### src/rtl/prco_lsu_pkg.sv
// prco_lsu shared definitions: opcodes, LSU state encoding, timeout default.
package prco_lsu_pkg;

  localparam logic [4:0] PRCO_OP_ADD = 5'h00;
  localparam logic [4:0] PRCO_OP_LW  = 5'h10;
  localparam logic [4:0] PRCO_OP_SW  = 5'h11;

  localparam int PRCO_LSU_TIMEOUT_DEF = 64;

  typedef enum logic [1:0] {
    LSU_IDLE = 2'd0,
    LSU_REQ  = 2'd1,
    LSU_FIN  = 2'd2
  } lsu_state_e;

  function automatic logic is_mem_op(logic [4:0] op);
    return (op == PRCO_OP_LW) || (op == PRCO_OP_SW);
  endfunction

endpackage

### src/rtl/prco_lsu_timer.sv
// prco_lsu request watchdog: clearable saturating counter.
// expire flags that this increment reaches LIMIT.
module prco_lsu_timer
  import prco_lsu_pkg::*;
#(
  parameter int LIMIT = PRCO_LSU_TIMEOUT_DEF
) (
  input  logic clk,
  input  logic reset,
  input  logic clr,
  input  logic inc,
  output logic expire
);

  localparam int CW = $clog2(LIMIT + 1);

  logic [CW-1:0] cnt;

  always_ff @(posedge clk) begin
    if (reset || clr)
      cnt <= '0;
    else if (inc && cnt != CW'(LIMIT))
      cnt <= cnt + CW'(1);
  end

  assign expire = inc && (cnt >= CW'(LIMIT - 1));

endmodule

### src/rtl/prco_lsu.sv
// prco_lsu: load/store stage, req/ack data-RAM port, LW writeback.
// Define PRCO_LSU_TIMEOUT_EN to abort requests after TIMEOUT_CYCLES.
module prco_lsu
  import prco_lsu_pkg::*;
#(
  parameter int DATA_W         = 16,
  parameter int REG_SEL_W      = 3,
  parameter int TIMEOUT_CYCLES = PRCO_LSU_TIMEOUT_DEF
) (
  input  logic                 i_clk,
  input  logic                 i_reset,
  input  logic                 i_ce,
  input  logic [4:0]           i_op,
  input  logic [DATA_W-1:0]    i_addr,
  input  logic [DATA_W-1:0]    i_wdata,
  input  logic [REG_SEL_W-1:0] i_dst,
  output logic                 q_mem_req,
  output logic                 q_mem_we,
  output logic [DATA_W-1:0]    q_mem_addr,
  output logic [DATA_W-1:0]    q_mem_wdata,
  input  logic                 i_mem_ack,
  input  logic [DATA_W-1:0]    i_mem_rdata,
  output logic                 q_reg_we,
  output logic [REG_SEL_W-1:0] q_reg_sel,
  output logic [DATA_W-1:0]    q_reg_data,
  output logic                 q_busy,
  output logic                 q_done,
  output logic                 q_fault
);

  lsu_state_e state;
  logic [REG_SEL_W-1:0] dst;
  logic is_load;
  logic tmo;

`ifdef PRCO_LSU_TIMEOUT_EN
  prco_lsu_timer #(
    .LIMIT (TIMEOUT_CYCLES)
  ) u_timer (
    .clk    (i_clk),
    .reset  (i_reset),
    .clr    (state == LSU_IDLE),
    .inc    (state == LSU_REQ && !i_mem_ack),
    .expire (tmo)
  );
`else
  logic unused_cfg;
  assign unused_cfg = (TIMEOUT_CYCLES > 0);
  assign tmo = 1'b0;
`endif

  always_ff @(posedge i_clk) begin
    if (i_reset) begin
      state       <= LSU_IDLE;
      dst         <= '0;
      is_load     <= 1'b0;
      q_mem_req   <= 1'b0;
      q_mem_we    <= 1'b0;
      q_mem_addr  <= '0;
      q_mem_wdata <= '0;
      q_reg_we    <= 1'b0;
      q_reg_sel   <= '0;
      q_reg_data  <= '0;
      q_busy      <= 1'b0;
      q_done      <= 1'b0;
      q_fault     <= 1'b0;
    end else begin
      q_done   <= 1'b0;
      q_fault  <= 1'b0;
      q_reg_we <= 1'b0;
      unique case (state)
        LSU_IDLE: begin
          if (i_ce && is_mem_op(i_op)) begin
            state       <= LSU_REQ;
            dst         <= i_dst;
            is_load     <= (i_op == PRCO_OP_LW);
            q_mem_req   <= 1'b1;
            q_mem_we    <= (i_op == PRCO_OP_SW);
            q_mem_addr  <= i_addr;
            q_mem_wdata <= i_wdata;
            q_busy      <= 1'b1;
          end else if (i_ce) begin
            state   <= LSU_FIN;
            q_done  <= 1'b1;
            q_fault <= 1'b1;
            q_busy  <= 1'b1;
          end
        end
        LSU_REQ: begin
          // ack wins over a timeout landing in the same cycle
          if (i_mem_ack) begin
            state     <= LSU_FIN;
            q_mem_req <= 1'b0;
            q_done    <= 1'b1;
            if (is_load) begin
              q_reg_we   <= 1'b1;
              q_reg_sel  <= dst;
              q_reg_data <= i_mem_rdata;
            end
          end else if (tmo) begin
            state     <= LSU_FIN;
            q_mem_req <= 1'b0;
            q_done    <= 1'b1;
            q_fault   <= 1'b1;
          end
        end
        LSU_FIN: begin
          state  <= LSU_IDLE;
          q_busy <= 1'b0;
        end
        default: state <= LSU_IDLE;
      endcase
    end
  end

endmodule

### config.mk
export PLATFORM = asap7
export DESIGN_NAME = prco_lsu
export DESIGN_NICKNAME = d
export VERILOG_FILES = /design/src/rtl/prco_lsu_pkg.sv /design/src/rtl/prco_lsu_timer.sv /design/src/rtl/prco_lsu.sv
export SDC_FILE = /design/constraint.sdc
export NUM_CORES = 1
export LEC_CHECK = 0
export BUFFER_PORTS_ARGS = -buffer_cell BUFx2_ASAP7_75t_R
export CORE_ASPECT_RATIO = 0.6
export CORE_MARGIN = 1
export CORE_UTILIZATION = 44
export CORNER = TC
export CTS_CLUSTER_SIZE = 28
export DETAILED_ROUTE_END_ITERATION = 6
export GPL_TIMING_DRIVEN = 0
export PLACE_DENSITY = 0.77
export SETUP_SLACK_MARGIN = 20.0
export SYNTH_ARGS = -nofsm -noshare
export SYNTH_HDL_FRONTEND = slang
export SYNTH_SLANG_ARGS = --single-unit
### constraint.sdc
# times in ps, capacitances in fF
create_clock -name i_clk -period 270 [get_ports i_clk]
set_clock_uncertainty 20 [all_clocks]
set_input_delay 13.5 -clock i_clk [delete_from_list [all_inputs] [get_ports i_clk]]
set_output_delay 13.5 -clock i_clk [all_outputs]
set_load 1 [all_outputs]
==> results.sh, run 1 <==
export IMPL_leakage_nw=61.8
export IMPL_regArea_um2=18.4
export IMPL_drive_above_1_share_pct=68.9
export IMPL_drv_cap=0
export IMPL_grt_max_degree=11
export IMPL_ys_ff_latch=63
export IMPL_status="finished, final reports clean"
export IMPL_post_route_util_pct=73.8
export IMPL_ys_warn_count=1
export IMPL_gp_congestion=0.541
export IMPL_cts_buffers=9
export IMPL_syn_to_final_growth_pct=60.5
export IMPL_synth_cell_types=20
export IMPL_cp_required_ps=305
export IMPL_diodes=0
export IMPL_end_kind="flip-flop"
export IMPL_ir_drop_mv=3.01
export IMPL_die_x_um=13.7
export IMPL_drt_total_wl_um=946
export IMPL_layout_commonest_cell="BUFx2"
export IMPL_tightestPinTransition_ps=49.2
export IMPL_ff2ff_path_depth=6
export IMPL_hpwl_um=600
export IMPL_track_usage_pct=9.35
export IMPL_critical_path_class="reg2reg"
export IMPL_cp_max_fo=10
export IMPL_cts_tree="built"
export IMPL_num_fill_cells=354
export IMPL_syn_avg_cell_area_um2=0.129
export IMPL_grt_pass1_vias=3370
export IMPL_grt_pass1_wl_mm=1.46
export IMPL_drtIter0Drc=90
export IMPL_hold_path_depth=4
export IMPL_grt_setup_unrepaired="yes"
export IMPL_core_um2=78.7
export IMPL_syn_nets=341
export IMPL_overflow=0
export IMPL_root_buffer="BUFx4"
export IMPL_drc=0
export IMPL_hp_start="i_addr[3]"
export IMPL_port_buffers=116
export IMPL_fmax_mhz=3750
export IMPL_final_cell_mix="257 x BUFx2, 66 x INVx1, 63 x DFFHQNx1, 53 x OA211x2, 35 x OR2x2"
export IMPL_drtPass1Iterations=5
export IMPL_slew_limit_headroom_pct=84.6
export IMPL_start_util_pct=45.9
export IMPL_drtAntennaViolNets=0
export IMPL_hold_viol=0
export IMPL_finalWorstSetupSlack_ps=3.61
export IMPL_power_density_nw_per_um2=9270
export IMPL_setup_viol=0
export IMPL_critPathArrivalTime_ps=302
export IMPL_io_pins=117
export IMPL_vias=3434
export IMPL_r2r_start="state[0]$_SDFFE_PP0P_"
export IMPL_startpoint="state[0]$_SDFFE_PP0P_"
export IMPL_clockBufferDepth=2
export IMPL_rows=25
export IMPL_seq_area_frac_synth_pct=50.8
export IMPL_htreeDepth=3
export IMPL_viasPerCell=5.75
export IMPL_wl_per_cell_um=1.58
export IMPL_synthCells=281
export IMPL_multi_input_area_um2=13.4
export IMPL_place_ws_ps=-2.35
export IMPL_clkTransAtPathRegs_ps=19
export IMPL_syn_area_um2=36.2
export IMPL_period_share_pct=98.7
export IMPL_clock_sinks=63
export IMPL_final_nets=603
export IMPL_die_area_um2=124
export IMPL_die_y_um=9.02
export IMPL_min_period_ps=266
export IMPL_drv_slew=0
export IMPL_clk_latency_ps=60
export IMPL_hold_class="in2reg"
export IMPL_fin_cells=597
export IMPL_dp_cells=447
export IMPL_critical_path_startpoint_type="flip-flop"
## kinds of logic (layout without fill, tap and decap cells)
kind of cell | count (synthesis) | after routing | synth area share [%]
and+or+nand+nor | 72 | 72 | 17.6
buffers and inverters | 85 | 351 | 12.2
DFF | 63 | 63 | 50.8
AOI/OAI and AO/OA | 61 | 61 | 19.5
## synthesized netlist by cell type (all sizes together)
master / number / area (µm²)
BUF: 18 / 1.47
AND3: 8 / 0.700
NAND2: 20 / 1.75
DFFHQN: 63 / 18.4
AO22: 1 / 0.131
OA211: 53 / 6.18
OR3: 1 / 0.0875
OR4: 1 / 0.102
NOR2: 3 / 0.262
AND2: 2 / 0.175
AO221: 1 / 0.146
OR5: 1 / 0.117
AOI21: 1 / 0.117
AO21: 3 / 0.262
INV: 67 / 2.93
OA21: 2 / 0.204
OR2: 35 / 3.06
AND4: 1 / 0.102
## per-layer routing
metal	routed length (µm)	global-route usage (%)
M7	0	0
M6	0	0
M5	64	4.28
M4	78	4.33
M3	446	18.4
M2	358	18.8
## worst max-delay path: stages (launching register included)
cell,delay [ps]
DFFHQNx1,68
NAND2x1,16
OR5x1,50
BUFx6f,25
BUFx6f,21
OR2x2,23
OA211x2,34
## cell type report
type	instances	area share [%]
repair buffers	251	31.9
clock buffers	15	2.56
inverters	67	5.07
multi-input cells	133	23.1
plain buffers	18	3.29
flip-flops and latches	63	31.6
well taps	50	2.51
## per-stage QoR
step           power (mW)  setup TNS, ps  area [µm²]  hold slack, ps
2_1_floorplan       0.313              0        36.2           -9.33
3_3_place_gp        0.335          -14.5        46.1            16.8
3_5_place_dp        0.335          -42.1        46.1            17.4
4_1_cts             0.534              0        55.9           -3.57
5_1_grt             0.553          -10.3        58.1          0.0770
6_report            0.538              0        58.1            2.75
## what timing repair did
action / 4_1_cts / 5_1_grt
endpoints found under the setup margin: 53 / 50
hold buffers: 101 / 28
resized for setup: 6 / 4
endpoints found under the hold margin: 60 / 28
pin swaps: 3 / 2
setup buffers: 6 / 0
## sequential cells by signal, summed over array words and instances, names as in the netlist, 2 cells and up
| register | count |
|---|---|
| q_mem_addr | 16 |
| dst | 3 |
| q_reg_data | 16 |
| q_mem_wdata | 16 |
| q_reg_sel | 3 |
| state | 2 |
## worst paths after layout
check,slack (ps),endpoint
setup / recovery,4,q_mem_addr[4]$_SDFFE_PP0P_
hold / removal,3,q_mem_addr[3]$_SDFFE_PP0P_
setup reg to reg,4,q_mem_addr[4]$_SDFFE_PP0P_
hold reg to reg,33,is_load$_SDFFE_PP0P_
## report_power, final
group	switching, mW	leakage [nW]	internal, mW	total (mW)
Clock	0.0902	1.69	0.0907	0.181
Sequential	0.00183	13.8	0.282	0.284
Combinational	0.0256	46.3	0.0480	0.0737
No activity file was read; power rests on OpenSTA's default activity.
==> inputs of run 2 (changes only) <==
--- a/config.mk
+++ b/config.mk
@@ -14,7 +14,6 @@
 export DETAILED_ROUTE_END_ITERATION = 6
 export GPL_TIMING_DRIVEN = 0
 export PLACE_DENSITY = 0.77
-export SETUP_SLACK_MARGIN = 20.0
 export SYNTH_ARGS = -nofsm -noshare
 export SYNTH_HDL_FRONTEND = slang
 export SYNTH_SLANG_ARGS = --single-unit
==> run 2 against run 1 <==
Clock power up 24%; highest routed layer unchanged; via count up 0.12%; global-route usage down 0.35 points; register-to-register slack better by 3 ps; largest cell class unchanged; worst hold slack better by 0.053 ps; sequential share of layout area about the same; flip-flop and latch count unchanged.
==> results.sh, run 2 (synthesis gave the netlist of run 1 again) <==
export IMPL_cts_tree="built"
export IMPL_wl_m3_um=433
export IMPL_final_cell_mix="257 x BUFx2, 66 x INVx1, 63 x DFFHQNx1, 53 x OA211x2, 35 x OR2x2"
export IMPL_final_nets=602
export IMPL_die_area_um2=124
export IMPL_fin_cells=597
export IMPL_diodes=0
export IMPL_status="finished, final reports clean"
export IMPL_die_y_um=9.02
export IMPL_clockBufferDepth=2
export IMPL_drtIter0Drc=52
export IMPL_gp_congestion=0.538
export IMPL_slew_limit_headroom_pct=84.9
export IMPL_cp_max_fo=10
export IMPL_post_dp_cell_area_um2=46.1
export IMPL_rows=25
export IMPL_clock_sinks=63
export IMPL_syn_to_final_growth_pct=60.7
export IMPL_multi_input_area_um2=13.4
export IMPL_hpwl_um=596
export IMPL_cts_buffers=9
export IMPL_wl_per_cell_um=1.62
export IMPL_biggestRegsByFlops="q_mem_addr (16), q_mem_wdata (16), q_reg_data (16)"
export IMPL_period_share_pct=97.7
export IMPL_hold_class="in2reg"
export IMPL_wl_m4_um=87
export IMPL_clkTransAtPathRegs_ps=21
export IMPL_port_buffers=116
export IMPL_drtAntennaViolNets=0
export IMPL_drv_cap=0
export IMPL_cp_required_ps=306
export IMPL_hold_viol=0
export IMPL_vias=3438
export IMPL_overflow=0
export IMPL_drc=0
export IMPL_grt_max_degree=11
export IMPL_clk_latency_ps=61
export IMPL_drive_above_1_share_pct=68.9
export IMPL_drtPass1Iterations=4
export IMPL_track_usage_pct=9.00
export IMPL_leakage_nw=61.3
export IMPL_drv_slew=0
export IMPL_start_util_pct=45.9
export IMPL_final_area_um2=58.1
export IMPL_grt_pass1_vias=3244
export IMPL_num_fill_cells=370
export IMPL_layout_commonest_cell="BUFx2"
export IMPL_critPathArrivalTime_ps=300
export IMPL_io_pins=117
export IMPL_dp_cells=447
export IMPL_min_period_ps=264
export IMPL_critical_path_class="reg2reg"
export IMPL_end_kind="flip-flop"
export IMPL_die_x_um=13.7
export IMPL_grt_setup_unrepaired="no"
export IMPL_ir_drop_mv=3.23
export IMPL_viasPerCell=5.76
export IMPL_tns_ps=0
export IMPL_core_um2=78.7
export IMPL_power_density_nw_per_um2=10000
export IMPL_drt_total_wl_um=965
export IMPL_wl_m2_um=367
export IMPL_routed_top_layer="M5"
export IMPL_grt_pass1_wl_mm=1.42
export IMPL_critical_path_startpoint_type="flip-flop"
export IMPL_htreeDepth=3
export IMPL_tightestPinTransition_ps=48.3
export IMPL_fmax_mhz=3790
export IMPL_regArea_um2=18.4
export IMPL_root_buffer="BUFx4"
export IMPL_setup_viol=0
## run 2: cell types whose count changed in the layout (fill, tap and decap cells not counted)
cell     previous run  this run
BUFx3               7         6
BUFx6f              7         4
BUFx4f              3         6
BUFx24              0         1
BUFx12f             1         0
INVx3               0         1
## run 2: worst max-delay path, cell delays in order, from the launching register on
cell and delay (ps):
DFFHQNx1 65, NAND2x1 16, OR5x1 49, BUFx6f 25, BUFx6f 22, OR2x2 23
OA211x2 34
## run 2: timing repair
action                                  CTS  global route
resized for setup                         4             7
endpoints found under the setup margin   31            37
pin swaps                                 0             2
setup buffers                             3             2
endpoints found under the hold margin    60            29
hold buffers                            101            29
## run 2: layout make-up
| cell class | count | area share [%] |
|---|---|---|
| well taps | 50 | 2.51 |
| clock buffers | 15 | 3.18 |
| plain buffers | 17 | 2.88 |
| clock inverters | 1 | 0.125 |
| multi-input cells | 133 | 23.0 |
| flip-flops and latches | 63 | 31.6 |
| repair buffers | 251 | 31.6 |
| inverters | 67 | 5.07 |
## run 2: routing by layer
layer | up-vias | global-route usage [%]
M7 | - | 0
M6 | 0 | 0
M5 | 0 | 4.49
M4 | 88 | 4.52
M3 | 216 | 16.5
M2 | 1718 | 18.8
M1 | 1416 | -
## run 2: final timing paths
| path | cells past startpoint | start | slack [ps] | end |
|---|---|---|---|---|
| worst max-delay path | 6 | state[0]$_SDFFE_PP0P_ | 6 | q_mem_addr[8]$_SDFFE_PP0P_ |
| worst min-delay path | 4 | i_wdata[2] | 3 | q_mem_wdata[2]$_SDFFE_PP0P_ |
| worst max register to register | 6 | state[0]$_SDFFE_PP0P_ | 6 | q_mem_addr[8]$_SDFFE_PP0P_ |
| worst min register to register | 2 | is_load$_SDFFE_PP0P_ | 50 | is_load$_SDFFE_PP0P_ |
## run 2: per-stage QoR
step	setup slack [ps]	utilization, %	total power [mW]	hold slack [ps]
floorplan	7.68	-	0.313	-9.33
global placement	-12.3	58.5	0.335	17.7
detailed placement	-12.3	58.5	0.335	17.9
CTS	0.169	70.8	0.575	-5.07
global route	1.77	73.9	0.596	0.0658
finish	6.34	73.9	0.582	2.81
## run 2: power by group
part           internal (mW)  switching [mW]
combinational         0.0482          0.0261
clock                  0.125          0.0990
sequential             0.281         0.00188
total                  0.455           0.127
==> inputs of run 3 (changes only) <==
--- a/config.mk
+++ b/config.mk
@@ -5,15 +5,15 @@
 export SDC_FILE = /design/constraint.sdc
 export NUM_CORES = 1
 export LEC_CHECK = 0
+export ABC_AREA = 1
 export BUFFER_PORTS_ARGS = -buffer_cell BUFx2_ASAP7_75t_R
 export CORE_ASPECT_RATIO = 0.6
 export CORE_MARGIN = 1
-export CORE_UTILIZATION = 44
+export CORE_UTILIZATION = 45
 export CORNER = TC
-export CTS_CLUSTER_SIZE = 28
 export DETAILED_ROUTE_END_ITERATION = 6
 export GPL_TIMING_DRIVEN = 0
-export PLACE_DENSITY = 0.77
+export PLACE_DENSITY = 0.75
 export SYNTH_ARGS = -nofsm -noshare
 export SYNTH_HDL_FRONTEND = slang
 export SYNTH_SLANG_ARGS = --single-unit
==> run 3 against run 2 <==
Global-route usage increased by 0.18 points; area after synthesis grew 25%; critical path type unchanged; largest cell class unchanged; cell area grew 20%; core utilization down 2.5 points; largest power group unchanged.
==> results.sh, run 3 <==
export IMPL_hpwl_um=753
export IMPL_core_um2=97.6
export IMPL_syn_avg_cell_area_um2=0.130
export IMPL_rows=28
export IMPL_track_usage_pct=9.18
export IMPL_synth_cell_types=18
export IMPL_synth_top_area_share_pct=40.6
export IMPL_htreeDepth=3
export IMPL_final_area_um2=69.7
export IMPL_start_util_pct=46.4
export IMPL_num_fill_cells=526
export IMPL_layout_commonest_cell="BUFx2"
export IMPL_grt_pass1_wl_mm=1.71
export IMPL_syn_to_final_growth_pct=54.0
export IMPL_final_cell_mix="312 x BUFx2, 68 x INVx1, 63 x DFFHQNx1, 56 x OAI21x1, 56 x AOI21x1"
export IMPL_post_route_util_pct=71.4
export IMPL_wl_m2_um=416
export IMPL_status="finished, final reports clean"
export IMPL_drtAntennaViolNets=0
export IMPL_clk_latency_ps=61
export IMPL_ys_top_cells_by_count="68 x INVx1, 63 x DFFHQNx1, 56 x AOI21x1, 56 x OAI21x1, 39 x NAND2x1"
export IMPL_hold_class="in2reg"
export IMPL_root_buffer="BUFx4"
export IMPL_wl_per_cell_um=1.59
export IMPL_io_pins=117
export IMPL_rrSetupSlack_ps=10
export IMPL_cts_buffers=9
export IMPL_cp_required_ps=300
export IMPL_slowest_delay_ps=68
export IMPL_wl_m3_um=543
export IMPL_overflow=0
export IMPL_drv_slew=0
export IMPL_crit_chain="NAND3x1 -> BUFx6f -> BUFx3 -> OAI21x1 -> AOI21x1 -> BUFx2"
export IMPL_tns_ps=0
export IMPL_grt_max_degree=11
export IMPL_vias=4159
export IMPL_min_period_ps=260
export IMPL_hold_viol=0
export IMPL_grt_setup_unrepaired="no"
export IMPL_viasPerCell=5.85
export IMPL_syn_area_um2=45.2
export IMPL_post_dp_cell_area_um2=55.2
export IMPL_power_density_nw_per_um2=7910
export IMPL_port_buffers=115
export IMPL_yosysTopAreaCell="DFFHQNx1"
export IMPL_tightestPinTransition_ps=72.3
export IMPL_drtIter0Drc=48
export IMPL_slowest_stage="DFFHQNx1"
export IMPL_cts_tree="built"
export IMPL_drt_total_wl_mm=1.13
export IMPL_clock_sinks=63
export IMPL_critical_path_startpoint_type="flip-flop"
export IMPL_wl_m4_um=97
export IMPL_clkTransAtPathRegs_ps=20
export IMPL_grt_pass1_vias=3857
export IMPL_cp_max_fo=10
export IMPL_end_kind="flip-flop"
export IMPL_synthFlopType="DFFHQNx1"
export IMPL_die_x_um=14.9
export IMPL_seq_area_frac_synth_pct=40.6
export IMPL_biggestRegsByFlops="q_mem_addr (16), q_mem_wdata (16), q_reg_data (16)"
export IMPL_critical_path_class="reg2reg"
export IMPL_drv_cap=0
export IMPL_ir_drop_mv=2.91
export IMPL_regArea_um2=18.4
export IMPL_slew_limit_headroom_pct=77.4
export IMPL_ys_top_cells_by_area="DFFHQNx1 41%, AOI21x1 14%, OAI21x1 14%, NAND2x1 7.5%, NAND3x1 7.4%"
export IMPL_post_synth_top_count_cell="INVx1"
export IMPL_syn_nets=407
export IMPL_clockBufferDepth=2
export IMPL_die_y_um=9.77
export IMPL_gp_congestion=0.546
export IMPL_synthCells=347
export IMPL_setup_viol=0
export IMPL_leakage_nw=69.5
export IMPL_final_nets=710
export IMPL_fmax_mhz=3840
export IMPL_async_reset_ff_share_pct=0
export IMPL_drive_above_1_share_pct=52.7
export IMPL_ys_warn_count=1
export IMPL_period_share_pct=96.4
export IMPL_die_area_um2=146
export IMPL_ys_ff_latch=63
export IMPL_critPathArrivalTime_ps=290
export IMPL_diodes=0
export IMPL_cts_resized=0
export IMPL_multi_input_area_um2=21.4
export IMPL_drc=0
export IMPL_drtPass1Iterations=3
run 3: cell count changes in the layout (fill, tap and decap cells not counted), moves of 21 or more:
cell,delta
OAI21x1,+56
AOI21x1,+55
OR2x2,-35
OA211x2,-53
NAND3x1,+21
BUFx2,+55
run 3: logic make-up (layout without fill, tap and decap cells):
kind of cell / after synthesis / in the layout / share of synthesized area, %
buf+inv: 96 / 404 / 12.0
simple gates: 71 / 71 / 17.4
compound gates: 117 / 117 / 30.0
flops: 63 / 63 / 40.6
run 3: timing repair:
item	4_1_cts	5_1_grt
setup buffers	0	0
hold buffers	108	69
hold endpoints to repair	63	43
run 3: power by group:
group / switching [mW] / internal, mW / leakage (nW)
clock network: 0.0925 / 0.0911 / 1.69
logic: 0.0418 / 0.0448 / 54.0
registers: 0.00127 / 0.279 / 13.8
total: 0.136 / 0.415 / 69.5
run 3: final timing paths:
kind,startpoint,to,cells after the start
worst max-delay path,state[1]$_SDFFE_PP0P_,q_mem_wdata[4]$_SDFFE_PP0P_,6
worst min-delay path,i_wdata[12],q_mem_wdata[12]$_SDFFE_PP0P_,6
worst max register to register,state[1]$_SDFFE_PP0P_,q_mem_wdata[4]$_SDFFE_PP0P_,6
worst min register to register,q_mem_addr[8]$_SDFFE_PP0P_,q_mem_addr[8]$_SDFFE_PP0P_,3
run 3: metal layers:
layer	vias to the layer above	track usage [%]	part of all wire, %
M7	-	0	0
M6	0	0	0
M5	0	4.38	6.2
M4	87	4.09	8.6
M3	229	16.9	48
M2	2148	19.8	37
M1	1695	-	-
run 3: layout make-up:
class / instances / area share (%)
buffer: 27 / 3.45
clock buffer: 16 / 2.18
inverter: 69 / 4.35
multi-input combinational: 188 / 30.7
sequential: 63 / 26.4
tap: 56 / 2.34
timing repair buffer: 292 / 30.6
run 3: critical path: cells and delay by family (launching register included):
kind	cells	cell delay, ps
compound gates	2	29
buf+inv	3	90
flops	1	68
simple gates	1	37
run 3: metrics by stage:
stage	cells	hold WS [ps]	setup slack, ps	power, mW
after floorplan	347	2.65	41.8	0.324
after global placement	518	20.8	30.5	0.348
after detailed placement	518	21.6	28.2	0.349
after CTS	642	-44.6	10.9	0.542
after global routing	711	1.83	3.15	0.566
final	711	3.38	9.61	0.551
